==> src/rtl/inta_sequencer.sv <==
// 8259 interrupt-acknowledge sequencer (8086 mode): raises INT, tracks the
// two INTA pulses, latches the winning IR, pulses ISR-set/IRR-clear, drives
// the master cascade ID and the vector byte, and issues automatic EOI.
//
// Ports:
//   clk, reset        system clock, synchronous active-high reset
//   inta_n            CPU INTA pin (active-low, asynchronous)
//   int_req, int_id   priority resolver request and winning IR
//   icw2_base         ICW2 T7..T3
//   icw3_slaves       master ICW3 (bit n = IRn has a slave)
//   sngl, sp, aeoi    ICW1 SNGL, SP/EN pin, ICW4 AEOI
//   vec_flag          cascade stage: slave ID matches casc lines
//   int_out           INT to CPU
//   isr_set, irr_clr  one-cycle pulses for bit isr_id
//   isr_id            latched IR number
//   auto_eoi          one-cycle pulse: clear ISR bit isr_id
//   casc_out, casc_oe cascade ID and master drive enable
//   data_out, data_oe vector byte and data bus drive enable
//   busy              sequencer not idle
module inta_sequencer #(
    parameter int         SYNC_STAGES = 2,
    parameter logic [2:0] SPURIOUS_ID = 3'd7
) (
    input  logic       clk,
    input  logic       reset,
    input  logic       inta_n,
    input  logic       int_req,
    input  logic [2:0] int_id,
    input  logic [4:0] icw2_base,
    input  logic [7:0] icw3_slaves,
    input  logic       sngl,
    input  logic       sp,
    input  logic       aeoi,
    input  logic       vec_flag,
    output logic       int_out,
    output logic       isr_set,
    output logic       irr_clr,
    output logic [2:0] isr_id,
    output logic       auto_eoi,
    output logic [2:0] casc_out,
    output logic       casc_oe,
    output logic [7:0] data_out,
    output logic       data_oe,
    output logic       busy
);

    typedef enum logic [2:0] {
        IDLE, WAIT1, PULSE1, WAIT2, PULSE2
    } state_t;

    state_t state, state_n;

    logic [SYNC_STAGES-1:0] sync;
    logic fall, rise, master, slave;
    logic spur, spur_n;
    logic int_out_n, isr_set_n, irr_clr_n, auto_eoi_n;
    logic casc_oe_n, data_oe_n;
    logic [2:0] isr_id_n, casc_out_n, latch_id;
    logic [7:0] data_out_n;

    // Flops preset high so reset never looks like an INTA edge.
    always_ff @(posedge clk) begin
        if (reset) sync <= '1;
        else       sync <= {sync[SYNC_STAGES-2:0], inta_n};
    end

    assign fall   = sync[SYNC_STAGES-1] & ~sync[SYNC_STAGES-2];
    assign rise   = ~sync[SYNC_STAGES-1] & sync[SYNC_STAGES-2];
    assign master = ~sngl & sp;
    assign slave  = ~sngl & ~sp;
    assign busy   = (state != IDLE);

    // A request that vanished before the first INTA is reported as IR7.
    assign latch_id = int_req ? int_id : SPURIOUS_ID;

    always_comb begin
        state_n    = state;
        spur_n     = spur;
        int_out_n  = int_out;
        isr_set_n  = 1'b0;
        irr_clr_n  = 1'b0;
        auto_eoi_n = 1'b0;
        isr_id_n   = isr_id;
        casc_out_n = casc_out;
        casc_oe_n  = casc_oe;
        data_out_n = data_out;
        data_oe_n  = data_oe;
        unique case (state)
            IDLE: begin
                int_out_n = int_req;
                if (int_req) state_n = WAIT1;
            end
            WAIT1: begin
                int_out_n = 1'b1;
                if (fall) begin
                    isr_id_n = latch_id;
                    spur_n   = ~int_req;
                    if (master) begin
                        casc_oe_n  = 1'b1;
                        casc_out_n = icw3_slaves[latch_id]
                                     ? latch_id : 3'd0;
                    end
                    state_n = PULSE1;
                end
            end
            PULSE1: begin
                if (rise) begin
                    if (slave && !vec_flag) begin
                        // Another slave owns this cycle.
                        state_n = IDLE;
                    end else begin
                        int_out_n = 1'b0;
                        isr_set_n = ~spur;
                        irr_clr_n = ~spur;
                        state_n   = WAIT2;
                    end
                end
            end
            WAIT2: begin
                if (fall) begin
                    data_out_n = {icw2_base, isr_id};
                    // A cascaded slave supplies the vector itself.
                    data_oe_n  = ~(master & icw3_slaves[isr_id]);
                    state_n    = PULSE2;
                end
            end
            PULSE2: begin
                if (rise) begin
                    data_oe_n  = 1'b0;
                    casc_oe_n  = 1'b0;
                    casc_out_n = 3'd0;
                    auto_eoi_n = aeoi & ~spur;
                    state_n    = IDLE;
                end
            end
            default: state_n = IDLE;
        endcase
    end

    always_ff @(posedge clk) begin
        if (reset) begin
            state    <= IDLE;
            spur     <= 1'b0;
            int_out  <= 1'b0;
            isr_set  <= 1'b0;
            irr_clr  <= 1'b0;
            auto_eoi <= 1'b0;
            isr_id   <= 3'd0;
            casc_out <= 3'd0;
            casc_oe  <= 1'b0;
            data_out <= 8'd0;
            data_oe  <= 1'b0;
        end else begin
            state    <= state_n;
            spur     <= spur_n;
            int_out  <= int_out_n;
            isr_set  <= isr_set_n;
            irr_clr  <= irr_clr_n;
            auto_eoi <= auto_eoi_n;
            isr_id   <= isr_id_n;
            casc_out <= casc_out_n;
            casc_oe  <= casc_oe_n;
            data_out <= data_out_n;
            data_oe  <= data_oe_n;
        end
    end

endmodule

==> config.mk <==
export PLATFORM = ihp-sg13g2
export DESIGN_NAME = inta_sequencer
export DESIGN_NICKNAME = d
export VERILOG_FILES = /design/src/rtl/inta_sequencer.sv
export SDC_FILE = /design/constraint.sdc
export NUM_CORES = 1
export LEC_CHECK = 0
export ABC_CLOCK_PERIOD_IN_PS = 2300
export BUFFER_PORTS_ARGS = -buffer_cell sg13g2_buf_2
export CAP_MARGIN = 0
export CORE_MARGIN = 20
export CORE_UTILIZATION = 56
export DETAILED_ROUTE_END_ITERATION = 8
export GPL_TIMING_DRIVEN = 0
export PLACE_DENSITY = 0.86
export SLEW_MARGIN = 20
export SYNTH_ARGS = -nofsm -noshare
export SYNTH_HDL_FRONTEND = slang
export SYNTH_SLANG_ARGS = --single-unit
==> constraint.sdc <==
create_clock -name clk -period 2.3 [get_ports clk]
set_clock_uncertainty 0.15 [all_clocks]
set_input_delay 0.46 -clock clk [delete_from_list [all_inputs] [get_ports clk]]
set_output_delay 0.46 -clock clk [all_outputs]
set_load 0.03 [all_outputs]
==> results by group, run 1 <==
Finish
  – Finished Cell Area: between 3000 and 4000 µm²
  – Fill cells: ~180
  – Nets: approximately 250
  – Share of cells above drive strength 1: between 20 and 30%
  – Post-synthesis to final-layout area growth: 27.3%
  – # diodes: 0

Setup path
  – Critical Path AT: between 1.5 and 2 ns
  – FF-to-FF path depth: 7
  – Required time worst endpoint: around 2.2 ns
  – R2r setup slk: roughly 0.5 ns
  – WS Path Type: register to register
  – Reg2Reg Capture Point: casc_out[1]
  – CP Capture Type: register
  – Worst R2R Start: state[1]
  – Startpoint Class: register
  – Crit Path Max Fanout: 8

Routing
  – DRT antenna net count: 0
  – Via count: 1217
  – Length of routed wiring on Metal2: about 2900 µm
  – DR pass1 iterations: 4
  – Drt wl/cell: between 20 and 25 µm
  – Routed length on Metal3: between 2000 and 2500 µm
  – DRT Wirelength: a little over 5000 µm
  – DR iter-0 viols: between 60 and 70
  – # DRC: 0
  – Routed vias/inst: 5.48
  – Metal4 wire len: around 190 µm

Die
  – I/O pin count: 45
  – Die area: ~11000 µm²
  – Chip Height: around 110 µm
  – N_taps: 0
  – Core area: roughly 4000 µm²
  – Core Rows: 16
  – Starting density of the core: 62.0%
  – Die width: around 110 µm

Synthesis
  – Avg Inst Size Synth: 17.8 µm²
  – Register area share after synthesis: 49.3%
  – Unique masters post-synth: 31
  – Mapped Area: 2490 µm²
  – Ranking of synthesized cells by area: dfrbpq_1, mux2_1, and2_1
  – Area leader, netlist: dfrbpq_1
  – Post-synth top flop: dfrbpq_1
  – Top cell type's share of synthesized area: about half
  – Top cells by count, synth: dfrbpq_1, and2_1, nand2_1
  – Synth Register Bits: 25
  – YS warnings: 1
  – Syn Inst Count: 140
  – Most frequently used cell type in the post-synthesis netlist: dfrbpq_1

CTS
  – Max Root-Sink Buffers: 2
  – # hold bufs at CTS: 0
  – Clock Pin Slew Worst Setup and Hold Paths: about 0.080 ns
  – Clk sinks: 25
  – TritonCTS clock tree: done
  – Post-CTS sizing: 0
  – Clock Latency Late Sink: 0.21 ns
  – CTS root buf: buf_2
  – Post-CTS setup buffers: 0
  – TritonCTS Buffers: 5
  – H-Tree Depth: 2

Outcome
  – Status: complete, no violations

Timing
  – WHS: about 0.15 ns
  – Fmax: 552 MHz
  – Max-fanout violation count: 0
  – Slew @ Worst Pin: 0.336 ns
  – Unrepaired setup endpoints after global routing: no
  – Tmin final: approximately 1.8 ns
  – Setup TNS Final: 0 ns
  – Setup violators final: 0
  – Pins Over Slew Limit: 0
  – Hold Vio Cnt, Final: 0
  – Period utilization: around four fifths
  – Rel. slew slack: 86.6%

Placement
  – GP Congestion: 0.512
  – DP HPWL: 4230 µm
  – Dpl cell area: 3100 µm²
  – Port-buffer cells: 44

GRT
  – Initial antenna violation count: 0
  – Total congestion overflow: 0
  – First-pass GRT wire length: between 7000 and 8000 µm
  – Largest net degree at the start of global routing: 9
  – Vias in the first global route: ~1200
  – Total global-route track usage: between 6 and 7%

Hold path
  – Hold Crit Class: register to register
  – Hold_sp: spur
  – Hold path depth: 1
  – Hold endpoint: auto_eoi

Pwr
  – Static Leak: 70.8 nW
  – Total power divided by cell area: around 280 nW/µm²
  – Max VDD drop: between 3 and 4 mV

Run
  – Max-cap violations: 0
final cells by class:
type | instances | area (µm²) | area share [%]
Multi-Input combinational cell | 100 | 1120 | 35.6
Timing Repair Buffer | 50 | 443 | 14.0
Clock inverter | 3 | 16.3 | 0.516
Inverter | 7 | 39.9 | 1.26
Clock buffer | 5 | 45.4 | 1.43
Buffer | 7 | 88.9 | 2.81
Tie cell | 25 | 181 | 5.73
Sequential cell | 25 | 1220 | 38.7
sequential cells by signal, summed over array words and instances (netlist names), 2 cells and up:
signal    cells
data_out      8
isr_id        3
state         3
sync          2
casc_out      3
cell families (layout without fill, tap and decap cells):
family	Yosys count	count (layout)	share of synthesized area, %
simple gates	65	65	24.2
other cells	1	25	0.292
buf+inv	14	72	5.18
flops	25	25	49.3
compound gates	21	21	9.20
mux	14	14	11.9
worst max-delay path: stages (launching register included):
cell	delay, ns
dfrbpq_1	0.23
buf_16	0.09
buf_1	0.15
nor4_2	0.20
buf_1	0.20
nand4_1	0.35
or3_1	0.22
o21ai_1	0.08
cells in the final DEF (no fill, tap or decap), types with 4 or more instances in the layout:
cell type / Yosys / routed
nand2b_1: 4 / 4
inv_1: 6 / 9
nand2_1: 12 / 12
nor2b_1: 6 / 6
a221oi_1: 6 / 6
o21ai_1: 6 / 6
buf_1: 6 / 12
a21oi_1: 7 / 7
and2_1: 12 / 12
dfrbpq_1: 25 / 25
nor3_1: 6 / 6
tiehi: 1 / 25
nor2_1: 9 / 9
buf_2: 0 / 49
mux2_1: 11 / 11
nand4_1: 4 / 4
how the worst max path moves through the flow:
stage / startpoint / endpoint / slack [ns] / depth (start not counted)
floorplan: state[1] / casc_out[1] / 0.89 / 5
global placement: state[0] / casc_out[1] / 0.71 / 5
detailed placement: state[1] / casc_out[1] / 0.54 / 7
CTS: state[1] / casc_out[1] / 0.50 / 7
global route: state[1] / casc_out[1] / 0.34 / 7
finish: state[1] / casc_out[1] / 0.49 / 7
power breakdown:
group          internal [mW]  switching, mW
clock network         0.0476         0.0884
registers              0.603         0.0115
logic                 0.0707         0.0757
total                  0.721          0.176
routing by layer:
layer   part of all wire, %  track usage (%)  vias up
Metal1                    -                -      651
Metal5                    0                0        -
Metal3                   40             9.31       44
Metal4                  3.7            0.131        0
Metal2                   57             17.6      522
metrics by stage:
step	power (mW)	std cells	setup slack [ns]	util (%)
2_1_floorplan	0.724	164	0.895	-
3_3_place_gp	0.764	208	0.709	76.4
3_5_place_dp	0.772	214	0.543	77.4
4_1_cts	0.902	222	0.496	79.0
5_1_grt	0.933	222	0.344	79.0
6_report	0.897	222	0.487	79.0
Power figures use the tool's default switching activity.
==> run 2: changes to the inputs <==
--- a/config.mk
+++ b/config.mk
@@ -5,14 +5,15 @@
 export SDC_FILE = /design/constraint.sdc
 export NUM_CORES = 1
 export LEC_CHECK = 0
-export ABC_CLOCK_PERIOD_IN_PS = 2300
+export ABC_AREA = 1
+export ABC_CLOCK_PERIOD_IN_PS = 1700
 export BUFFER_PORTS_ARGS = -buffer_cell sg13g2_buf_2
 export CAP_MARGIN = 0
 export CORE_MARGIN = 20
-export CORE_UTILIZATION = 56
+export CORE_UTILIZATION = 52
 export DETAILED_ROUTE_END_ITERATION = 8
 export GPL_TIMING_DRIVEN = 0
-export PLACE_DENSITY = 0.86
+export PLACE_DENSITY = 0.81
 export SLEW_MARGIN = 20
 export SYNTH_ARGS = -nofsm -noshare
 export SYNTH_HDL_FRONTEND = slang
==> constraint.sdc (replaced) <==
create_clock -name clk -period 1.7 [get_ports clk]
set_clock_uncertainty 0.15 [all_clocks]
set_input_delay 0.34 -clock clk [delete_from_list [all_inputs] [get_ports clk]]
set_output_delay 0.34 -clock clk [all_outputs]
set_load 0.03 [all_outputs]
==> run 2 against run 1 <==
Worst setup slack lost 0.13 ns. Non-clock buffer count shrank 7. Die area is 4.7% higher. Global-route usage is 0.56 points lower. Register-to-register slack got worse by 0.13 ns. Synthesized cell count increased by 25%. Cell area fell by 1.1%. Core utilization down 8.0 points. Sequential power increased by 47%. Sequential share of layout area rose by 0.43 points. Critical endpoint is now data_out[7]. Largest cell class unchanged.
==> results by group, run 2 <==
Outcome
  – Status: complete, no violations

Timing
  – Slew @ Worst Pin: 0.176 ns (-0.159 ns)
  – Setup violators final: 0 (unchanged)
  – Pins Over Slew Limit: 0 (unchanged)
  – Setup TNS Final: 0 ns (unchanged)
  – Hold Vio Cnt, Final: 0 (unchanged)
  – Unrepaired setup endpoints after global routing: no
  – Rel. slew slack: 93.0% (+6.4 points)
  – Fmax: 743 MHz (+35%)
  – Tmin final: 1.35 ns (-0.467 ns)
  – Max-fanout violation count: 0 (unchanged)
  – Period utilization: 79.2% (+0.35 points)
  – WHS: 0.121 ns (-0.0247 ns)
  – Final setup margin: 0.354 ns (-0.133 ns)

Finish
  – Fill cells: 247 (+41%)
  – Reg with most FFs: data_out
  – Share of cells above drive strength 1: 26.1% (+0.86 points)
  – Commonest non-fill, non-tap cell in the layout: buf_2
  – Post-layout util: 71.0% (-8.0 points)
  – Finished Cell Area: 3130 µm² (-1.1%)
  – Max FFs per register: 8 (unchanged)
  – Post-synthesis to final-layout area growth: 26.1%
  – Commonest cells after routing, fill and taps aside: buf_2, nand2_1, a21oi_1, dfrbpq_1, tiehi
  – # diodes: 0 (unchanged)
  – Post-route insts no fill: 253 (+14%)
  – Nets: 276 (+13%)

CTS
  – Max Root-Sink Buffers: 2 (unchanged)
  – Clock Latency Late Sink: 0.20 ns (about the same)
  – Post-CTS setup buffers: 0 (unchanged)
  – TritonCTS clock tree: done
  – Post-CTS sizing: 0 (unchanged)
  – # hold bufs at CTS: 0 (unchanged)
  – Clk sinks: 25 (unchanged)
  – CTS root buf: buf_2
  – TritonCTS Buffers: 5 (unchanged)
  – H-Tree Depth: 2 (unchanged)
  – Clock Pin Slew Worst Setup and Hold Paths: 0.07 ns (about the same)

GRT
  – Total congestion overflow: 0 (unchanged)
  – Total global-route track usage: 5.92% (-0.56 points)
  – Largest net degree at the start of global routing: 9 (unchanged)
  – Initial antenna violation count: 0 (unchanged)
  – First-pass GRT wire length: 7960 µm (+1.3%)
  – Vias in the first global route: 1325 (+7.1%)

Routing
  – Via count: 1272 (+4.5%)
  – Metal4 wire len: 68 µm (-64%)
  – Drt wl/cell: 19.3 µm (-16%)
  – DRT Wirelength: 4880 µm (-4.3%)
  – Length of routed wiring on Metal2: 2740 µm (-5.0%)
  – Top Metal Used: Metal4
  – Routed length on Metal3: 2070 µm (+2.3%)
  – # DRC: 0 (unchanged)
  – DR pass1 iterations: 4 (unchanged)
  – Routed vias/inst: 5.03 (-8.3%)
  – DR iter-0 viols: 54 (-17%)
  – DRT antenna net count: 0 (unchanged)

Placement
  – GP Congestion: 0.532 (+3.7%)
  – Port-buffer cells: 43 (-2.3%)
  – Pre-CTS setup slack: 0.233 ns (-0.310 ns)
  – DP HPWL: 4040 µm (-4.5%)
  – Placed insts: 245 (+14%)
  – Dpl cell area: 3070 µm² (-1.1%)

Setup path
  – WS Path Type: register to register
  – CP Capture Type: register
  – Startpoint Class: register
  – Critical Path AT: 1.28 ns (-0.45 ns)
  – Required time worst endpoint: 1.64 ns (-0.58 ns)
  – Crit Path Max Fanout: 8 (unchanged)

Pwr
  – NetSw: 0.377 mW (+110%)
  – Part of the power in registers: 62.9% (-5.6 points)
  – P_int: 1.06 mW (+47%)
  – Clock Power Share: 13.1% (-2.1 points)
  – Max VDD drop: 3.39 mV (-0.40%)
  – Static Leak: 89.9 nW (+27%)
  – Total power divided by cell area: 459 nW/µm² (+62%)
  – Combinational Power Share: 24.0% (+7.7 points)
  – Total power: 1.44 mW (+60%)
  – Sw Ratio: 26.2% (+6.7 points)

Die
  – Core area: 4410 µm² (+10%)
  – N_taps: 0 (unchanged)
  – Core Rows: 17 (+1)
  – Die width: 109 µm (+2.3%)
  – Starting density of the core: 56.3% (-5.8 points)
  – I/O pin count: 45 (unchanged)
  – Die area: 11900 µm² (+4.7%)
  – Chip Height: 109 µm (+2.3%)

Synthesis
  – Ranking of synthesized cells by area: dfrbpq_1, a21oi_1, nand2_1
  – Synth Register Bits: 25 (unchanged)
  – Top cells by count, synth: nand2_1, a21oi_1, dfrbpq_1
  – Most frequently used cell type in the post-synthesis netlist: nand2_1
  – Area leader, netlist: dfrbpq_1
  – Avg Inst Size Synth: 14.2 µm² (-20%)
  – Top cell type's share of synthesized area: 49.3% (+0.073 points)
  – Unique masters post-synth: 23 (-26%)
  – Syn Inst Count: 175 (+25%)
  – Mapped Area: 2480 µm² (-0.15%)
  – YS warnings: 1 (unchanged)
  – Post-synth top flop: dfrbpq_1
  – Register area share after synthesis: 49.3% (+0.073 points)

Run
  – Max-cap violations: 0 (unchanged)

Hold path
  – Hold Crit Class: input pin to register
-- run 2: logic make-up after synthesis --
logic type / count (synthesis) / share of synthesized area (%)
buffers and inverters: 30 / 8.11
other: 1 / 0.292
and+or+nand+nor: 71 / 24.3
AOI/OAI and AO/OA: 48 / 17.9
DFF: 25 / 49.3
-- run 2: power groups by stage --
stage | sequential (mW) | combinational, mW | clock (mW)
finish | 0.904 | 0.345 | 0.189
floorplan | 0.945 | 0.216 | 0
detailed placement | 0.921 | 0.346 | 0
global route | 0.908 | 0.392 | 0.212
global placement | 0.922 | 0.340 | 0
CTS | 0.904 | 0.347 | 0.196
-- run 2: per-layer routing --
| metal | GRT usage [%] | vias to the layer above |
|---|---|---|
| Metal5 | 0 | - |
| Metal4 | 0 | 0 |
| Metal3 | 9.07 | 18 |
| Metal2 | 15.4 | 535 |
| Metal1 | - | 719 |
-- run 2: cell type report --
class	instances	area (µm²)	share of cell area [%]
plain buffers	4	39.9	1.28
clock buffers	5	45.4	1.45
repair buffers	46	412	13.2
clock inverters	3	16.3	0.522
inverters	26	161	5.16
multi-input cells	119	1050	33.5
flip-flops and latches	25	1220	39.1
tie cells	25	181	5.80
-- run 2: worst max-delay path, cell delays in order (launching register included) --
cell      delay [ns]
dfrbpq_1        0.27
inv_4           0.05
nor3_2          0.17
nand2_2         0.18
buf_4           0.13
buf_1           0.14
o21ai_1         0.11
a21oi_1         0.04
-- run 2: final timing paths --
path                            startpoint           to  slack (ns)  cells after the start
worst max-delay path              state[0]  data_out[7]        0.35                      7
worst min-delay path                 reset  data_out[1]        0.12                      2
worst max register to register    state[0]  data_out[7]        0.35                      7
worst min register to register        spur     auto_eoi        0.14                      1
==> run 3: changes to the inputs <==
--- a/config.mk
+++ b/config.mk
@@ -5,8 +5,8 @@
 export SDC_FILE = /design/constraint.sdc
 export NUM_CORES = 1
 export LEC_CHECK = 0
-export ABC_AREA = 1
-export ABC_CLOCK_PERIOD_IN_PS = 1700
+export ABC_AREA = 0
+export ABC_CLOCK_PERIOD_IN_PS = 1300
 export BUFFER_PORTS_ARGS = -buffer_cell sg13g2_buf_2
 export CAP_MARGIN = 0
 export CORE_MARGIN = 20
==> constraint.sdc (replaced) <==
create_clock -name clk -period 1.3 [get_ports clk]
set_clock_uncertainty 0.15 [all_clocks]
set_input_delay 0.26 -clock clk [delete_from_list [all_inputs] [get_ports clk]]
set_output_delay 0.26 -clock clk [all_outputs]
set_load 0.03 [all_outputs]
==> run 3 against run 2 <==
First-iteration DRC count rose to 2.9 times the previous value. The run now ends with setup timing unresolved. Clock-buffer cell count did not move. Sequential cell count did not move. Wire length rose by 17%.
==> results by group, run 3 (same netlist as run 1, synthesis figures left out) <==
Outcome
  – Status: complete, but fails checks
  – Violated checks: setup timing

Timing
  – Max-fanout violation count: 0 (unchanged)
  – Fmax: 759 MHz (+2.2%)
  – Period utilization: 101% (+22 points)
  – Pins Over Slew Limit: 0 (unchanged)
  – Final setup margin: -0.0169 ns (-0.371 ns)
  – Unrepaired setup endpoints after global routing: yes
  – Hold Vio Cnt, Final: 0 (unchanged)
  – Slew @ Worst Pin: 0.251 ns (+0.0750 ns)
  – Setup TNS Final: -0.0227 ns (-0.0227 ns)
  – Tmin final: 1.32 ns (-0.0291 ns)
  – Rel. slew slack: 90.0% (-3.0 points)
  – Setup violators final: 3 (+3)

Setup path
  – Critical Path AT: 1.25 ns (-0.03 ns)
  – Crit path max-delay family: buffers and inverters
  – Worst path slowest cell: dfrbpq_2
  – Worst R2R Start: state[1]
  – FF-to-FF path depth: 7 (unchanged)
  – Critical Path Max Stage Delay: 0.22 ns (-0.05 ns)
  – Worst path bufs/invs: 3 (unchanged)
  – CP Capture Type: register
  – Reg2Reg Capture Point: state[0]
  – Required time worst endpoint: 1.23 ns (-0.41 ns)
  – R2r setup slk: -0.02 ns (-0.37 ns)
  – Crit Path Max Fanout: 6 (-2)
  – Startpoint Class: register
  – Cell Chain, Critical Path: buf_8 > buf_1 > mux2_2 > a221oi_1 > buf_2 > a221oi_1 > nor3_1
  – WS Path Type: register to register
  – Most used cell, CP: a221oi_1

Die
  – Starting density of the core: 56.4% (+0.082 points)
  – Core Rows: 17 (unchanged)
  – N_taps: 0 (unchanged)
  – Die area: 11900 µm² (about the same)
  – Core area: 4410 µm² (unchanged)
  – Die width: 109 µm (about the same)
  – I/O pin count: 45 (unchanged)
  – Chip Height: 109 µm (about the same)

Placement
  – Placed insts: 214 (-13%)
  – GP Congestion: 0.544 (+2.3%)
  – Pre-CTS setup slack: -0.398 ns (-0.630 ns)
  – DP HPWL: 4350 µm (+7.7%)
  – Port-buffer cells: 44 (+2.3%)
  – Dpl cell area: 3100 µm² (+1.1%)

Finish
  – Reg with most FFs: data_out
  – Sequential cell area: 1230 µm² (+0.44%)
  – Max FFs per register: 8 (unchanged)
  – Fill cells: 192 (-22%)
  – Area occupied by multi-input gates: 1140 µm² (+8.7%)
  – Post-route insts no fill: 244 (-3.6%)
  – Share of cells above drive strength 1: 29.1% (+3.0 points)
  – # diodes: 0 (unchanged)
  – Post-synthesis to final-layout area growth: 35.7%
  – Nets: 267 (-3.3%)
  – Commonest non-fill, non-tap cell in the layout: buf_2
  – Finished Cell Area: 3370 µm² (+7.8%)
  – Commonest cells after routing, fill and taps aside: buf_2, buf_1, tiehi, dfrbpq_1, and2_1

Hold path
  – Hold path depth: 3 (+1)
  – Hold endpoint: auto_eoi
  – Hold Crit Class: input pin to register
  – Hold_sp: aeoi

CTS
  – Clock Pin Slew Worst Setup and Hold Paths: 0.08 ns (about the same)
  – TritonCTS clock tree: done
  – TritonCTS Buffers: 5 (unchanged)
  – CTS root buf: buf_2
  – Clock Latency Late Sink: 0.20 ns (about the same)
  – H-Tree Depth: 2 (unchanged)
  – Clk sinks: 25 (unchanged)
  – Max Root-Sink Buffers: 2 (unchanged)

Pwr
  – Max VDD drop: 4.01 mV (+18%)
  – Total power divided by cell area: 484 nW/µm² (+5.4%)
  – Static Leak: 87.5 nW (-2.7%)

Routing
  – DR iter-0 viols: 156 (+190%)
  – DRT antenna net count: 0 (unchanged)
  – Via count: 1363 (+7.2%)
  – Drt wl/cell: 23.5 µm (+22%)
  – DRT Wirelength: 5730 µm (+17%)
  – Length of routed wiring on Metal2: 3090 µm (+13%)
  – Routed length on Metal3: 2310 µm (+12%)
  – Routed vias/inst: 5.59 (+11%)
  – # DRC: 0 (unchanged)
  – DR pass1 iterations: 4 (unchanged)
  – Metal4 wire len: 313 µm (+360%)

GRT
  – First-pass GRT wire length: 8320 µm (+4.4%)
  – Vias in the first global route: 1259 (-5.0%)
  – Initial antenna violation count: 0 (unchanged)
  – Total congestion overflow: 0 (unchanged)
  – Total global-route track usage: 6.25% (+0.33 points)
  – Largest net degree at the start of global routing: 9 (unchanged)

Run
  – Max-cap violations: 0 (unchanged)
-- run 3: cell count changes in the layout (fill, tap and decap cells not counted), sizes merged, moves of 4 or more --
cell	change
and2	+12
inv	-19
a221oi	+6
nand4	+4
o21ai	-13
nand2	-23
a21oi	-19
nand3	-5
buf	+29
mux2	+12
-- run 3: worst max-delay path by stage --
stage | start | end | slack, ns | depth (start not counted)
floorplan | sync[0] | casc_out[1] | -0.10 | 5
global placement | sync[0] | casc_out[1] | -0.30 | 5
detailed placement | state[1] | casc_out[2] | -0.40 | 7
CTS | state[2] | data_out[2] | 0.01 | 8
global route | state[0] | casc_out[2] | -0.07 | 7
finish | state[1] | state[0] | -0.02 | 7
-- run 3: worst min-delay path, delay by kind of cell --
family / cells / cell delay (ns)
buf+inv: 2 / 0.09
simple gates: 1 / 0.04
-- run 3: repair_timing --
item | CTS | global route
hold buffers | 0 | 0
setup buffers | 14 | 12
pin swaps | 4 | 5
gates resized for setup | 12 | 9
endpoints found under the setup margin | 15 | 15
-- run 3: final cells by class --
cell class | count | area share (%)
inverters | 7 | 1.18
clock inverters | 3 | 0.484
clock buffers | 5 | 1.34
flip-flops and latches | 25 | 36.5
multi-input cells | 100 | 33.8
plain buffers | 6 | 1.40
tie cells | 25 | 5.38
repair buffers | 73 | 20.0
-- run 3: metal layers --
metal / global-route usage, % / up-vias / part of all wire [%]
Metal5: 0 / - / 0.23
Metal4: 0 / 2 / 5.5
Metal1: - / 699 / -
Metal3: 8.95 / 59 / 40
Metal2: 17.1 / 603 / 54
-- run 3: per-stage QoR --
stage                     power (mW)  util [%]  hold WS [ns]
after floorplan                 1.28         -         0.105
after global placement          1.35      69.4         0.127
after detailed placement        1.37      70.3         0.131
after CTS                       1.61      74.2        0.0561
after global routing            1.69      76.5        0.0578
final                           1.63      76.5        0.0687
-- run 3: power by group --
part           internal [mW]  total, mW  switching [mW]
Sequential              1.07       1.09          0.0197
Combinational          0.144      0.299           0.155
Clock                 0.0845      0.247           0.162
Total                   1.30       1.63           0.337
